### config.mk
export PLATFORM = ihp-sg13g2
export DESIGN_NAME = dmc_decode_adaptive
export DESIGN_NICKNAME = d
export VERILOG_FILES = /design/src/rtl/dmc_decode_adaptive.sv
export SDC_FILE = /design/constraint.sdc
export NUM_CORES = 1
export LEC_CHECK = 0
export BUFFER_PORTS_ARGS = -buffer_cell sg13g2_buf_4
export CORE_AREA = 18 18 172 175
export CTS_CLUSTER_SIZE = 4
export DETAILED_ROUTE_END_ITERATION = 6
export DIE_AREA = 0 0 190 193
export GPL_TIMING_DRIVEN = 0
export PLACE_DENSITY = 0.4
export SYNTH_ARGS = -nofsm -noshare
export SYNTH_HDL_FRONTEND = slang
export SYNTH_SLANG_ARGS = --single-unit
### constraint.sdc
create_clock -name clk_i -period 5.15 [get_ports clk_i]
set_clock_uncertainty 0.1 [all_clocks]
set_input_delay 1.03 -clock clk_i [delete_from_list [all_inputs] [get_ports clk_i]]
set_output_delay 1.03 -clock clk_i [all_outputs]
set_load 0.02 [all_outputs]
### src/rtl/dmc_decode_adaptive.sv
// dmc_decode_adaptive: DMC edge-interval decoder with adaptive short/long
// threshold, code-violation and range checking, idle-timeout frame end and
// a valid/ready bit output stream.
// Optional statistics counters: define DMC_DEC_STATS_EN.
module dmc_decode_adaptive #(
    parameter int DATA_W       = 6,
    parameter int AVG_LOG2     = 3,
    parameter int TIMEOUT_W    = 8,
    parameter int IDLE_TIMEOUT = 64
`ifdef DMC_DEC_STATS_EN
    ,
    parameter int STAT_W       = 16
`endif
) (
    input  logic              clk_i,
    input  logic              reset,
    input  logic              enable,
    input  logic              adapt_en,
    input  logic [DATA_W-1:0] cfg_thr,
    input  logic [DATA_W-1:0] cfg_min,
    input  logic [DATA_W-1:0] cfg_max,
    input  logic [DATA_W:0]   cfg_margin,
    input  logic [DATA_W-1:0] tdc_data,
    input  logic              tdc_valid,
    output logic              tdc_ready,
    output logic              bit_data,
    output logic              bit_valid,
    input  logic              bit_ready,
    output logic              frame_active,
    output logic              frame_done,
    output logic              code_err,
    output logic [DATA_W-1:0] thr_cur
`ifdef DMC_DEC_STATS_EN
    ,
    input  logic              stat_clr,
    output logic [STAT_W-1:0] stat_bits,
    output logic [STAT_W-1:0] stat_errs
`endif
);

    // Handshake: a sample moves when tdc_valid && tdc_ready; a bit moves when
    // bit_valid && bit_ready, and bit_valid/bit_data hold until it does.

    localparam int ACC_W = DATA_W + AVG_LOG2;
    localparam int WIN_N = 1 << AVG_LOG2;

    typedef enum logic [1:0] {ST_IDLE, ST_BIT, ST_HALF, ST_FLUSH} state_t;

    state_t                state_q, state_d;
    logic                  bit_valid_q, bit_valid_d;
    logic                  bit_data_q, bit_data_d;
    logic                  code_err_q, code_err_d;
    logic                  frame_done_q, frame_done_d;
    logic [TIMEOUT_W-1:0]  idle_cnt_q, idle_cnt_d;
    logic [DATA_W-1:0]     thr_q, thr_d;
    logic [ACC_W-1:0]      acc_q, acc_d;
    logic [AVG_LOG2:0]     win_q, win_d;
    logic                  init_q, init_d;

    logic                  accept, range_err, is_long;
    logic [DATA_W-1:0]     avg, avg_q4, thr_new;
    logic signed [DATA_W+1:0] thr_sum;

    // init_q keeps the input side closed until cfg_thr has been loaded
    assign tdc_ready    = enable && init_q && (!bit_valid_q || bit_ready) && (state_q != ST_FLUSH);
    assign accept       = tdc_valid && tdc_ready;
    assign range_err    = (tdc_data < cfg_min) || (tdc_data > cfg_max);
    assign is_long      = tdc_data > thr_q;
    assign bit_valid    = bit_valid_q;
    assign bit_data     = bit_data_q;
    assign code_err     = code_err_q;
    assign frame_done   = frame_done_q;
    assign frame_active = (state_q != ST_IDLE);
    assign thr_cur      = thr_q;

    // Decoder FSM: next state, bit emission, error/frame pulses, idle timer
    always_comb begin
        state_d      = state_q;
        bit_valid_d  = bit_valid_q;
        bit_data_d   = bit_data_q;
        code_err_d   = 1'b0;
        frame_done_d = 1'b0;
        idle_cnt_d   = idle_cnt_q;
        if (bit_valid_q && bit_ready) bit_valid_d = 1'b0;
        if (accept && range_err) code_err_d = 1'b1;
        case (state_q)
            ST_IDLE: begin
                idle_cnt_d = '0;
                if (accept && !range_err) begin
                    if (is_long) begin
                        bit_valid_d = 1'b1;
                        bit_data_d  = 1'b1;
                        state_d     = ST_BIT;
                    end else begin
                        state_d = ST_HALF;
                    end
                end
            end
            ST_BIT, ST_HALF: begin
                if (!enable) begin
                    // enable loss wins over a same-cycle timeout
                    state_d    = ST_FLUSH;
                    idle_cnt_d = '0;
                end else if (accept) begin
                    idle_cnt_d = '0;
                    if (!range_err) begin
                        if (state_q == ST_BIT) begin
                            if (is_long) begin
                                bit_valid_d = 1'b1;
                                bit_data_d  = 1'b1;
                            end else begin
                                state_d = ST_HALF;
                            end
                        end else begin
                            state_d = ST_BIT;
                            if (is_long) begin
                                // long after a half-bit: violation, resync
                                code_err_d = 1'b1;
                            end else begin
                                bit_valid_d = 1'b1;
                                bit_data_d  = 1'b0;
                            end
                        end
                    end
                end else begin
                    idle_cnt_d = idle_cnt_q + TIMEOUT_W'(1);
                    if (idle_cnt_d == TIMEOUT_W'(IDLE_TIMEOUT)) begin
                        state_d    = ST_FLUSH;
                        idle_cnt_d = '0;
                    end
                end
            end
            ST_FLUSH: begin
                idle_cnt_d = '0;
                if (!bit_valid_q) begin
                    frame_done_d = 1'b1;
                    state_d      = ST_IDLE;
                end
            end
            default: state_d = ST_IDLE;
        endcase
    end

    // Adaptive threshold: average a window of long samples, apply 3/4 + margin
    always_comb begin
        avg     = acc_q[ACC_W-1:AVG_LOG2];
        avg_q4  = avg >> 2;
        thr_sum = $signed({2'b00, avg}) - $signed({2'b00, avg_q4})
                + $signed({cfg_margin[DATA_W], cfg_margin});
        if (thr_sum[DATA_W+1])   thr_new = '0;
        else if (thr_sum[DATA_W]) thr_new = '1;
        else                     thr_new = thr_sum[DATA_W-1:0];

        thr_d  = thr_q;
        acc_d  = acc_q;
        win_d  = win_q;
        init_d = 1'b1;
        if (!adapt_en || !init_q) begin
            thr_d = cfg_thr;
            acc_d = '0;
            win_d = '0;
        end else begin
            // a full window updates thr one cycle after its last sample
            if (win_q == (AVG_LOG2+1)'(WIN_N)) begin
                thr_d = thr_new;
                acc_d = '0;
                win_d = '0;
            end
            if (accept && !range_err && is_long) begin
                acc_d = acc_d + ACC_W'(tdc_data);
                win_d = win_d + (AVG_LOG2+1)'(1);
            end
        end
    end

    // State and datapath registers
    always_ff @(posedge clk_i or posedge reset) begin
        if (reset) begin
            state_q      <= ST_IDLE;
            bit_valid_q  <= 1'b0;
            bit_data_q   <= 1'b0;
            code_err_q   <= 1'b0;
            frame_done_q <= 1'b0;
            idle_cnt_q   <= '0;
            thr_q        <= '0;
            acc_q        <= '0;
            win_q        <= '0;
            init_q       <= 1'b0;
        end else begin
            state_q      <= state_d;
            bit_valid_q  <= bit_valid_d;
            bit_data_q   <= bit_data_d;
            code_err_q   <= code_err_d;
            frame_done_q <= frame_done_d;
            idle_cnt_q   <= idle_cnt_d;
            thr_q        <= thr_d;
            acc_q        <= acc_d;
            win_q        <= win_d;
            init_q       <= init_d;
        end
    end

`ifdef DMC_DEC_STATS_EN
    logic [STAT_W-1:0] stat_bits_q, stat_bits_d;
    logic [STAT_W-1:0] stat_errs_q, stat_errs_d;

    assign stat_bits = stat_bits_q;
    assign stat_errs = stat_errs_q;

    // Saturating counters of delivered bits and error pulses; clear wins
    always_comb begin
        stat_bits_d = stat_bits_q;
        stat_errs_d = stat_errs_q;
        if (stat_clr) begin
            stat_bits_d = '0;
            stat_errs_d = '0;
        end else begin
            if (bit_valid_q && bit_ready && !(&stat_bits_q))
                stat_bits_d = stat_bits_q + STAT_W'(1);
            if (code_err_q && !(&stat_errs_q))
                stat_errs_d = stat_errs_q + STAT_W'(1);
        end
    end

    // Statistics registers
    always_ff @(posedge clk_i or posedge reset) begin
        if (reset) begin
            stat_bits_q <= '0;
            stat_errs_q <= '0;
        end else begin
            stat_bits_q <= stat_bits_d;
            stat_errs_q <= stat_errs_d;
        end
    end
`endif

endmodule

# After elaboration in Yosys (flattened, before gate mapping)
# Index checks and enable logic that the tools add are counted.
[totals]
ff_bits = 34
latchBits = 0
ram_bits = 0
mem_bits_ro = 0
in_bits = 37
output_inout_bits = 12
n_memories = 0
[classes]
addsub = 5
mul = 0
div = 0
n_lt_le_gt_ge = 3
n_eq_ne = 15
shift = 0
muxes = 52
n_bitwise = 0
reduce_logical = 23
[ops]
columns = ["op", "count"]
rows = [
  ["2-to-1 mux 9 bit", 4],
  ["2-to-1 mux 1 bit", 24],
  ["2-to-1 mux 6 bit", 4],
  ["2-to-1 mux 8 bit", 3],
  ["2-to-1 mux 2 bit", 9],
  ["2-to-1 mux 4 bit", 4],
  ["one-hot mux 8 bit (2 select lines)", 1],
  ["greater-than comparator 6 bit", 2],
  ["inequality test 2 bit, second input constant", 6],
  ["adder 9 x 6 -> 9 bit", 1],
  ["adder 7 x 7 -> 8 bit", 1],
  ["adder 8 x 1 -> 8 bit, second input constant", 1],
  ["equality test 8 x 7 -> 1 bit, second input constant", 1],
  ["logical AND 1 bit", 8],
  ["inequality test 4 bit, second input constant", 2],
  ["subtractor 6 x 4 -> 7 bit", 1],
  ["< comparator 6 bit", 1],
  ["one-hot mux 2 bit (3 select lines)", 1],
  ["AND reduction 6 bit", 1],
  ["nonzero test 2 bit", 3],
  ["inequality test 5 bit, second input constant", 1],
  ["AND reduction 5 bit", 1],
  ["adder 4 x 1 -> 4 bit, second input constant", 1],
  ["equality test 2 bit, second input constant", 2],
  ["8 further kinds", 15],
]

# Longest topological paths before layout
[logic_depth]
ltp_word = 13
depth_mapped = 12
mapped_depth_nobuf = 9

# Least setup slack after synthesis
# OpenSTA, ideal clock, no wires.
[synth_timing]
kind = "input to register"
startpoint = "input cfg_margin[0]"
endpoint = "register thr_q[1], in the netlist thr_cur[1]"
arrival_ns = 2.398
t_required_ns = 4.921
slack_ns = 2.523
path_stages = 12
n_path_buf = 3
path_cell_list = "buf_1 > o21ai_1 > o21ai_1 > a221oi_1 > buf_1 > a21oi_1 > nor4_2 > nor3_1 > or4_1 > buf_4 > o21ai_1 > o21ai_1"
[synth_via]
elab_chain_cells = 5
[synth_lines]
columns = ["item", "line_no", "text"]
rows = [
  ["from (decl)", "22", "input logic [DATA_W:0] cfg_margin,"],
  ["adder 7 x 7 -> 8 bit *", "149", "+ $signed({cfg_margin[DATA_W], cfg_margin});"],
  ["2-to-1 mux 6 bit", "151", "else if (thr_sum[DATA_W]) thr_new = '1;"],
  ["2-to-1 mux 6 bit *", "150", "if (thr_sum[DATA_W+1]) thr_new = '0;"],
  ["2-to-1 mux 6 bit *", "164", "if (win_q == (AVG_LOG2+1)'(WIN_N)) begin"],
  ["2-to-1 mux 6 bit *", "158", "if (!adapt_en || !init_q) begin"],
  ["to (signal assigned)", "196", "thr_q <= thr_d;"],
  ["to (decl)", "55", "logic [DATA_W-1:0] thr_q, thr_d;"],
]
# Every way passes the cells marked *; elsewhere a longest branch is shown, timed or not. The select of a mux whose other input is x is not followed.
# A chain may end at the register's enable or synchronous reset.

# Worst setup path after layout
[layout_timing]
startpoint = "input tdc_data[1]"
endpoint = "register acc_q[6]"
[layout_via]
elab_chain_cells = 7
word_cells_on_any_way = 10
cone_classes = "add/sub (1); order compare (3); mux (2); reduce/logical (4)"
[layout_lines]
columns = ["item", "line_no", "text"]
rows = [
  ["from (decl)", "23", "input logic [DATA_W-1:0] tdc_data,"],
  ["< comparator 6 bit / greater-than comparator 6 bit (equally long branches)", "67", "assign range_err = (tdc_data < cfg_min) || (tdc_data > cfg_max);"],
  ["logical OR 1 bit", "67", ""],
  ["zero test 1 bit", "169", "if (accept && !range_err && is_long) begin"],
  ["logical AND 1 bit (2 in series)", "169", ""],
  ["2-to-1 mux 9 bit *", "169", ""],
  ["2-to-1 mux 9 bit *", "158", ""],
  ["net acc_d[6]", "56", "logic [ACC_W-1:0] acc_q, acc_d;"],
  ["to (signal assigned)", "186", "acc_q <= '0;"],
  ["to (signal assigned)", "197", "acc_q <= acc_d;"],
  ["to (decl)", "56", ""],
]
# Mark *: on every way through the listed nets, which the timed path passes. The rest lies on a longest branch.

==> results <==
- The first TritonRoute pass finished after 4 iterations.
- The routed design could run at a clock period as short as 3.11 ns.
- Hold repair after CTS inserted 0 buffers.
- The fraction of final layout cells with drive strength greater than 1 is 0.129.
- The cell sitting at the root of the clock tree is a sg13g2_buf_8.
- By area, the combinational part of the netlist is dominated by simple AND/OR/NAND/NOR gates.
- The total area inside the core boundary comes to 0.0238 mm^2.
- For this run, design rule violations remaining after detail routing come to 0.
- The portion of netlist area occupied by mux cells is 0.0170.
- The count of yosys warnings during synthesis is 1.
- Of the available clock period, the critical path in the final layout requires 0.604.
- The number of antenna violations at the first check in global routing was 0.
- Entering global routing, the biggest net connects 9 pins.
- The run finished with clean final reports.
- The netlist uses 34 different library cells.
- In the final layout, flip-flops and latches occupy 0.00167 mm^2.
- The overall power consumption is 771 uW.
- In this run, CTS created clock tree buffers numbering 9.
- In this run, post-CTS repair resized a total of 0 instances.
- The final core utilization is 0.266.
- In the final routing, the length of wire on Metal2 measures 6620 um.
- With fillers left out, the area of the finished cells amounts to 0.00633 mm^2.
- The clock reaches the later pin of the worst-skew pair after 0.17 ns.
- The global placer's final weighted congestion is 0.483.
- The detailed router's first-iteration violation count is 192.
- After detailed placement, the total cell area comes to 0.00609 mm^2.
- For this configuration, the core starts out at a cell density of 0.224.
- Max-cap violations in this run came to 0.
- The highest signal layer in the routed design is Metal4.
- The number of max-fanout violations in the final report is 0.
- The wire length on Metal3 is 6320 um.
- STA classifies the critical path endpoint as a flop.
- For this floorplan the total number of well-tap instances is 0.
- The kind of start point of the critical path is an input pin.
- The static power due to leakage is 1.11 uW.
- The clock sink count is 34.
- The number of antenna repair diodes is 0.
- The compound-cell area share of the yosys netlist was 0.193.
- The number of setup buffers added after CTS is 0.
- Leaving out fill and tap cells, the most frequent cells in the layout are 46 x sg13g2_o21ai_1, 46 x sg13g2_buf_4, 41 x sg13g2_buf_1.
- In this run the remaining antenna-violating nets after routing total 0.
- The number of rows in the core area is 41.
- Clock-pin slew was measured on the worst setup and hold paths at 0.03 ns.
- The critical path is of the input pin to flop type.
- The number of slew-limit violations in the final report is 0.
- The number of storage elements in the synthesis netlist is 34.
- Setup repair after global routing left no endpoint under its margin.
- In this run the count of I/O pins placed on the die edge is 49.
- After synthesis, the mean cell area works out to 13.0 um^2.
- The class of the worst hold path is flop to flop.
- The overall via count from detail_route is 3071.
- The minimum setup slack after placement is 1.87 ns.
- The measured slew at the worst slew-check pin is 0.291 ns.
- The final hold violation count was 0.
- Across the VDD grid, the largest voltage drop is 1110 uV.
- Input and output buffers added on the ports amount to 41.
- For this block, the routed nets add up to 13200 um of wire.
- The area used by multi-input combinational logic is 0.00319 mm^2.
- The sum of Metal4 wire segment lengths after detailed routing is 262 um.
- The normalized max-slew margin is 0.884.
- Synthesis handed over a netlist of 411 instances.
- The maximum frequency from static timing analysis is 322 MHz.
- The number of nets in the synthesized netlist is 448.
- Setup violations remaining at the end of the flow were counted as 0.
- Setup slack on the critical path of the routed design comes to 2.04 ns.
- The total global routing overflow is 0.
- The number of global-route vias before repair came to 3100.
- The data required time at the worst endpoint is 5.09 ns.
- The cell area after synthesis is 0.00533 mm^2.
- The height of the chip is 193 um.
- Detailed placement finished with a half-perimeter wire length of 10700 um.
- The top fanout value on the critical path is 8.
- After routing, the total negative slack on setup checks comes to 0 ns.
- The first global-routing pass estimated 20500 um of wire.
- In the routed layout, each cell is associated on average with a via count of 6.28.
- The die covers 0.0367 mm^2.
- The die boundary width is 190 um.
- The register-to-register path setup slack is 2.73 ns.
- Of the total synthesized cell area, the portion taken by AND, OR, NAND and NOR gates is 0.317.
- The number of nets at the end of the flow is 522.
- TritonCTS built the clock tree.
- Of the total synthesized cell area, the portion taken by XOR and XNOR cells is 0.0708.
- The power per standard cell area is 122 mW/mm^2.
- The deepest level of the CTS H-tree is 3.
- Data arrives at the worst endpoint at 3.05 ns.
- The final routed wire length divided by cell count is 27.0 um.
- The area added between synthesis and finish is 18.7%.
- Fill cells in the final layout number 1701.
- In the global route stage, overall resource usage came out at 0.0492.
- For this run, the register share of the synthesized area comes to 0.312.
- No sink is reached through more buffers than the 2 on the longest clock path.
## Yosys cell counts
cell type	n	area, um^2
sg13g2_nor2_1	37	269
sg13g2_or2_1	8	72.6
sg13g2_nand4_1	5	54.4
sg13g2_nor3_1	13	118
sg13g2_nor4_1	5	54.4
sg13g2_a221oi_1	7	102
sg13g2_a21oi_1	30	272
sg13g2_dlygate4sd2_1	1	14.5
sg13g2_mux2_1	5	90.7
sg13g2_or3_1	2	25.4
sg13g2_buf_2	3	27.2
sg13g2_o21ai_1	46	417
sg13g2_nand3_1	23	209
sg13g2_nor2b_1	9	81.6
sg13g2_dfrbpq_1	34	1670
sg13g2_nand2_1	32	232
sg13g2_and2_1	15	136
sg13g2_or4_1	2	29.0
sg13g2_xor2_1	8	116
sg13g2_buf_16	2	90.7
sg13g2_buf_4	5	72.6
sg13g2_nand3b_1	9	114
sg13g2_or2_2	1	10.9
sg13g2_and3_1	5	63.5
sg13g2_buf_1	19	138
sg13g2_inv_1	22	120
sg13g2_nand2b_1	19	172
sg13g2_tiehi	1	7.26
sg13g2_a21o_1	6	76.2
sg13g2_nor4_2	1	21.8
sg13g2_and4_1	2	29.0
sg13g2_xnor2_1	18	261
sg13g2_a22oi_1	15	163
sg13g2_inv_2	1	7.26
## final cells by class
class                           count  area share
Tie cell                            1     0.00115
Sequential cell                    34       0.263
Buffer                             30      0.0541
Clock buffer                        9      0.0335
Timing Repair Buffer               63       0.119
Inverter                           23      0.0201
Multi-Input combinational cell    323       0.504
Clock inverter                      6     0.00516
## where the power goes
part	switching (uW)	total, uW	internal, uW
registers	9.61	398	388
clock network	85.5	218	132
logic	83.9	154	70.4
total	179	771	590
## per-layer routing
metal | GRT usage | up-vias
Metal5 | 0 | -
Metal4 | 0.000870 | 0
Metal3 | 0.0829 | 63
Metal2 | 0.117 | 1405
Metal1 | - | 1603
## kinds of logic (layout without fill, tap and decap cells)
group                  count (synthesis)  after routing
AND/OR/NAND/NOR                      188            188
AO/OA/AOI/OAI                        104            104
buffers and inverters                 53            131
flip-flops                            34             34
XOR/XNOR                              26             26
multiplexers                           5              5
other                                  1              1
## worst max-delay path, cell delays in order
cell and delay, ns:
sg13g2_buf_1 0.06, sg13g2_buf_1 0.17, sg13g2_nand3b_1 0.16, sg13g2_nand3_1 0.08, sg13g2_a21o_1 0.13, sg13g2_a22oi_1 0.09, sg13g2_or4_1 0.24, sg13g2_a21oi_1 0.07
sg13g2_buf_1 0.11, sg13g2_buf_1 0.25, sg13g2_buf_2 0.16, sg13g2_buf_1 0.22, sg13g2_nand2_1 0.11, sg13g2_xor2_1 0.11, sg13g2_nor2_1 0.06
## stage by stage
step	hold slack, ns	instances
6_report	0.192	489
5_1_grt	0.212	489
4_1_cts	0.196	489
3_5_place_dp	0.188	474
3_3_place_gp	0.187	452
2_1_floorplan	0.170	411
## sequential cells by signal, summed over array words and instances, names as in the netlist
signal      cells
init_q          1
frame_done      1
win_q           4
bit_data        1
bit_valid       1
acc_q           9
thr_cur         6
state_q         2
idle_cnt_q      8
code_err        1
## final timing paths
check / start / end / depth (start not counted)
setup / recovery: tdc_data[1] / acc_q[6] / 15
hold / removal: idle_cnt_q[0] / idle_cnt_q[0] / 1
setup reg to reg: state_q[1] / acc_q[6] / 14
hold reg to reg: idle_cnt_q[0] / idle_cnt_q[0] / 1
max in group asynchronous: reset / thr_cur[2] / 4
min in group asynchronous: reset / acc_q[5] / 3
(Power assumes the default switching activity.)
